`config.mk`:
```
export PLATFORM = ihp-sg13g2
export DESIGN_NAME = lut_prog_engine
export DESIGN_NICKNAME = d
export VERILOG_FILES = /design/src/rtl/lut_prog_engine.sv
export SDC_FILE = /design/constraint.sdc
export NUM_CORES = 1
export LEC_CHECK = 0
export ABC_AREA = 0
export BUFFER_PORTS_ARGS = -buffer_cell sg13g2_buf_2
export CAP_MARGIN = 20
export CORE_MARGIN = 24
export CORE_UTILIZATION = 30
export CTS_BUF_LIST = sg13g2_buf_8
export CTS_CLUSTER_SIZE = 7
export DETAILED_ROUTE_END_ITERATION = 8
export GPL_ROUTABILITY_DRIVEN = 0
export PLACE_DENSITY = 0.56
export SLEW_MARGIN = 20
export SYNTH_ARGS = -nofsm -noshare
export SYNTH_HDL_FRONTEND = slang
export SYNTH_SLANG_ARGS = --single-unit
```
`constraint.sdc`:
```
create_clock -name clk -period 3 [get_ports clk]
set_clock_uncertainty 0.05 [all_clocks]
set_input_delay 0.75 -clock clk [delete_from_list [all_inputs] [get_ports clk]]
set_output_delay 0.75 -clock clk [all_outputs]
set_load 0.03 [all_outputs]
```
`src/rtl/lut_prog_engine.sv`:
```
// Runtime-reprogrammable lookup table with a registered 1-cycle read, single-entry
// writes and a sequential bulk-load stream. Optional per-entry parity: LUT_PARITY_EN.
module lut_prog_engine #(
    parameter int ADDR_W = 3,
    parameter int DATA_W = 1,
    parameter logic [(2**ADDR_W)*DATA_W-1:0] INIT = 8'hB9
) (
    input  logic              clk,
    input  logic              rst,
    input  logic              rd_valid,
    output logic              rd_ready,
    input  logic [ADDR_W-1:0] rd_addr,
    output logic [DATA_W-1:0] rd_data,
    output logic              rd_dvalid,
    input  logic              wr_en,
    input  logic [ADDR_W-1:0] wr_addr,
    input  logic [DATA_W-1:0] wr_data,
    input  logic              ld_start,
    input  logic              ld_valid,
    input  logic [DATA_W-1:0] ld_data,
    output logic              ld_busy,
    output logic              ld_done,
    output logic              par_err
);

    // state | meaning
    // IDLE  | reads and single-entry writes accepted
    // LOAD  | bulk reload in progress, entries filled 0..DEPTH-1 from the stream
    localparam int DEPTH = 2**ADDR_W;

    typedef enum logic {IDLE, LOAD} state_t;

    state_t            state, state_nxt;
    logic [ADDR_W-1:0] cnt;
    logic [DATA_W-1:0] mem [DEPTH];
    logic              rd_acc;
    logic              wr_acc;
    logic              ld_beat;
    logic              ld_last;

    always_ff @(posedge clk) begin
        if (rst) state <= IDLE;
        else     state <= state_nxt;
    end

    always_comb begin
        state_nxt = state;
        rd_acc    = 1'b0;
        wr_acc    = 1'b0;
        ld_beat   = 1'b0;
        ld_last   = 1'b0;
        unique case (state)
            IDLE: begin
                rd_acc = rd_valid;
                wr_acc = wr_en;
                if (ld_start) state_nxt = LOAD;
            end
            LOAD: begin
                ld_beat = ld_valid;
                ld_last = ld_valid && (cnt == ADDR_W'(DEPTH-1));
                if (ld_last) state_nxt = IDLE;
            end
            default: state_nxt = IDLE;
        endcase
    end

    assign rd_ready = (state == IDLE);
    assign ld_busy  = (state == LOAD);

    always_ff @(posedge clk) begin
        if (rst) begin
            for (int i = 0; i < DEPTH; i++) mem[i] <= INIT[i*DATA_W +: DATA_W];
            cnt       <= '0;
            rd_data   <= '0;
            rd_dvalid <= 1'b0;
            ld_done   <= 1'b0;
        end else begin
            rd_dvalid <= rd_acc;
            ld_done   <= ld_last;
            // nonblocking update gives read-before-write on an address collision
            if (rd_acc) rd_data <= mem[rd_addr];
            if (wr_acc) mem[wr_addr] <= wr_data;
            if (state == IDLE && ld_start) cnt <= '0;
            if (ld_beat) begin
                mem[cnt] <= ld_data;
                cnt      <= cnt + ADDR_W'(1);
            end
        end
    end

`ifdef LUT_PARITY_EN
    logic par_mem [DEPTH];

    always_ff @(posedge clk) begin
        if (rst) begin
            for (int i = 0; i < DEPTH; i++) par_mem[i] <= ^INIT[i*DATA_W +: DATA_W];
            par_err <= 1'b0;
        end else begin
            par_err <= rd_acc && ((^mem[rd_addr]) != par_mem[rd_addr]);
            if (wr_acc)  par_mem[wr_addr] <= ^wr_data;
            if (ld_beat) par_mem[cnt]     <= ^ld_data;
        end
    end
`else
    assign par_err = 1'b0;
`endif

endmodule

```
==> results.sh <==
export IMPL_yosys_area_top_type_share=0.455
export IMPL_synth_seq_cells=15
export IMPL_dp_hpwl_mm=2.27
export IMPL_p_clk_frac=0.365
export IMPL_startpoint="ld_valid"
export IMPL_grt_use_total=0.0289
export IMPL_antenna_cells=0
export IMPL_die_w_um=121
export IMPL_drt_wl_total_mm=2.75
export IMPL_worstMarginPinSlew_ns=0.306
export IMPL_drt_vias_per_instance=5.24
export IMPL_die_y_um=121
export IMPL_drtAntennaViolNets=0
export IMPL_drc=0
export IMPL_synth_area_top_cells="dfrbpq_1, mux2_1, nor2b_1"
export IMPL_maxCapViolCount=0
export IMPL_comb_power_share=0.085
export IMPL_p_leak_nw=193
export IMPL_drive_gt1_frac=0.176
export IMPL_p_sw_frac=0.165
export IMPL_drv_fanout=0
export IMPL_gr_total_overflow=0
export IMPL_cp_max_fo=7
export IMPL_maxSlewViolCount=0
export IMPL_clk_latency_ns=0.14
export IMPL_nets=146
export IMPL_setup_violations=0
export IMPL_clock_sinks=15
export IMPL_rsz0062_at_grt="no"
export IMPL_dpl_cell_count=125
export IMPL_cts_hold_buf=0
export IMPL_power_frac_seq=0.550
export IMPL_path_cells="buf_2, nand3b_1, mux2_1, nand3_1, mux2_1"
export IMPL_clk_path_buf_depth=2
export IMPL_coreArea_mm2=0.00496
export IMPL_status="complete, no violations"
export IMPL_rows=18
export IMPL_required_ns=2.97
export IMPL_peakVddDrop_mv=2.22
export IMPL_ys_types=20
export IMPL_hp_class="reg -> reg"
export IMPL_grt_max_degree=9
export IMPL_cts_max_level=2
export IMPL_clk_pin_slew_ns=0.02
export IMPL_rr_startpoint="ld_busy$_SDFF_PP0_"
export IMPL_syn_to_final_growth_pct=23.6
export IMPL_cts_setup_buffers=0
export IMPL_grt_pass1_vias=739
export IMPL_setup_tns_ns=0
export IMPL_cts_resized=0
export IMPL_p_int_mw=0.412
export IMPL_syn_area_mm2=0.00162
export IMPL_synth_cells=93
export IMPL_period_minus_slack_ns=1.63
export IMPL_io_buffer_count=18
export IMPL_fin_cells=131
export IMPL_vias=686
export IMPL_max_slew_margin_rel=0.878
export IMPL_n_fill_cell=323
export IMPL_ys_seq_area_frac=0.455
export IMPL_start_kind="input pin"
export IMPL_drt_initial_drc_count=23
export IMPL_critPathKind="in -> reg"
export IMPL_grt_pass1_wl_mm=4.36
export IMPL_cpMostUsedCell="mux2_1"
export IMPL_finalHoldViolCount=0
export IMPL_yosysWarningCount=1
export IMPL_cts_buffers_inserted=5
export IMPL_slowest_delay_ns=0.28
export IMPL_p_switching_mw=0.0817
export IMPL_taps=0
export IMPL_worstPathArrival_ns=1.60
export IMPL_period_share=0.542
export IMPL_cts_tree="built"
export IMPL_ioPinCount=20
export IMPL_synthTopCellsByCount="mux2_1, dfrbpq_1, nor2b_1, a21oi_1"
export IMPL_wl_per_cell_um=21.0
export IMPL_initial_utilization=0.326
export IMPL_antenna_found_initial=0
export IMPL_hp_start="rd_data$_SDFFE_PP0P_"
export IMPL_yosysTopAreaCell="dfrbpq_1"
export IMPL_clock_fmax_mhz=614
export IMPL_yosys_most_used_dff="dfrbpq_1"
export IMPL_endpoint_kind="flip-flop"
export IMPL_cts_root_buf="buf_8"
export IMPL_yosysMostFrequentCell="mux2_1"
export IMPL_critPathSlowestCell="nand3b_1"
export IMPL_dieArea_mm2=0.0147
export IMPL_syn_avg_cell_area_um2=17.4
export IMPL_pwr_density_cell_mw_per_mm2=247
export IMPL_dr_pass1_iters=4
[final timing paths]
kind	endpoint	slack, ns	depth (start not counted)
worst max-delay path	mem[2]$_SDFFCE_PN0P_	1.37	5
worst min-delay path	rd_data$_SDFFE_PP0P_	0.24	2
worst max register to register	mem[2]$_SDFFCE_PN0P_	1.71	5
worst min register to register	rd_data$_SDFFE_PP0P_	0.24	2
[cell families after synthesis]
| family | count (synthesis) | synth area share |
|---|---|---|
| AND/OR/NAND/NOR | 42 | 0.236 |
| multiplexers | 18 | 0.214 |
| flip-flops | 15 | 0.455 |
| AO/OA/AOI/OAI | 11 | 0.0617 |
| buffers and inverters | 5 | 0.0247 |
| other | 2 | 0.00898 |
[through the flow]
stage | utilization | worst slack, ns | cell area (µm²) | total power [mW] | hold slack (ns)
6_report | 0.402 | 1.37 | 2000 | 0.494 | 0.236
3_3_place_gp | 0.378 | 1.26 | 1870 | 0.316 | 0.234
4_1_cts | 0.402 | 1.38 | 2000 | 0.500 | 0.239
2_1_floorplan | - | 1.51 | 1720 | 0.301 | 0.257
5_1_grt | 0.402 | 1.30 | 2000 | 0.515 | 0.285
3_5_place_dp | 0.378 | 1.23 | 1870 | 0.316 | 0.232
[cell usage in the layout (no fill, tap or decap)]
cell type	instances
and2_1	4
buf_2	18
o21ai_1	4
dfrbpq_1	15
mux2_1	17
nor2_1	6
nor2b_1	8
nand3_1	5
nand3b_1	4
inv_1	3
or2_1	6
a21oi_1	7
nor3_1	2
nand2_1	5
and4_1	1
buf_1	3
buf_8	5
nand2b_1	1
mux4_1	1
tielo	1
tiehi	15
[cell type report]
type                       instances  area (µm²)  area share
timing repair buffer              21         185      0.0926
multi-input combinational         71         827       0.414
inverter                           2        10.9     0.00545
clock inverter                     1        5.44     0.00272
clock buffer                       5         118      0.0590
tie                               16         116      0.0581
sequential                        15         735       0.368
[flip-flops by register name (all words and copies together) (netlist names)]
register   cells
mem            8
cnt            3
ld_busy        1
ld_done        1
rd_data        1
rd_dvalid      1
[critical path, delay by kind of cell]
family | cells | cell delay, ns
buf+inv | 1 | 0.09
mux | 2 | 0.37
simple gates | 2 | 0.38
[power by group through the flow]
stage	clock network, mW	logic [mW]	registers, mW
6_report	0.180	0.0421	0.272
5_1_grt	0.195	0.0470	0.273
4_1_cts	0.186	0.0422	0.272
3_5_place_dp	0	0.0422	0.274
3_3_place_gp	0	0.0422	0.274
2_1_floorplan	0	0.0246	0.276
[layer usage]
layer / wire length [µm] / GRT usage / vias up
Metal1: - / - / 396
Metal2: 1440 / 0.0692 / 278
Metal3: 1240 / 0.0485 / 12
Metal4: 65 / 0 / 0
Metal5: 0 / 0 / -
No activity file was read; power rests on OpenSTA's default activity.
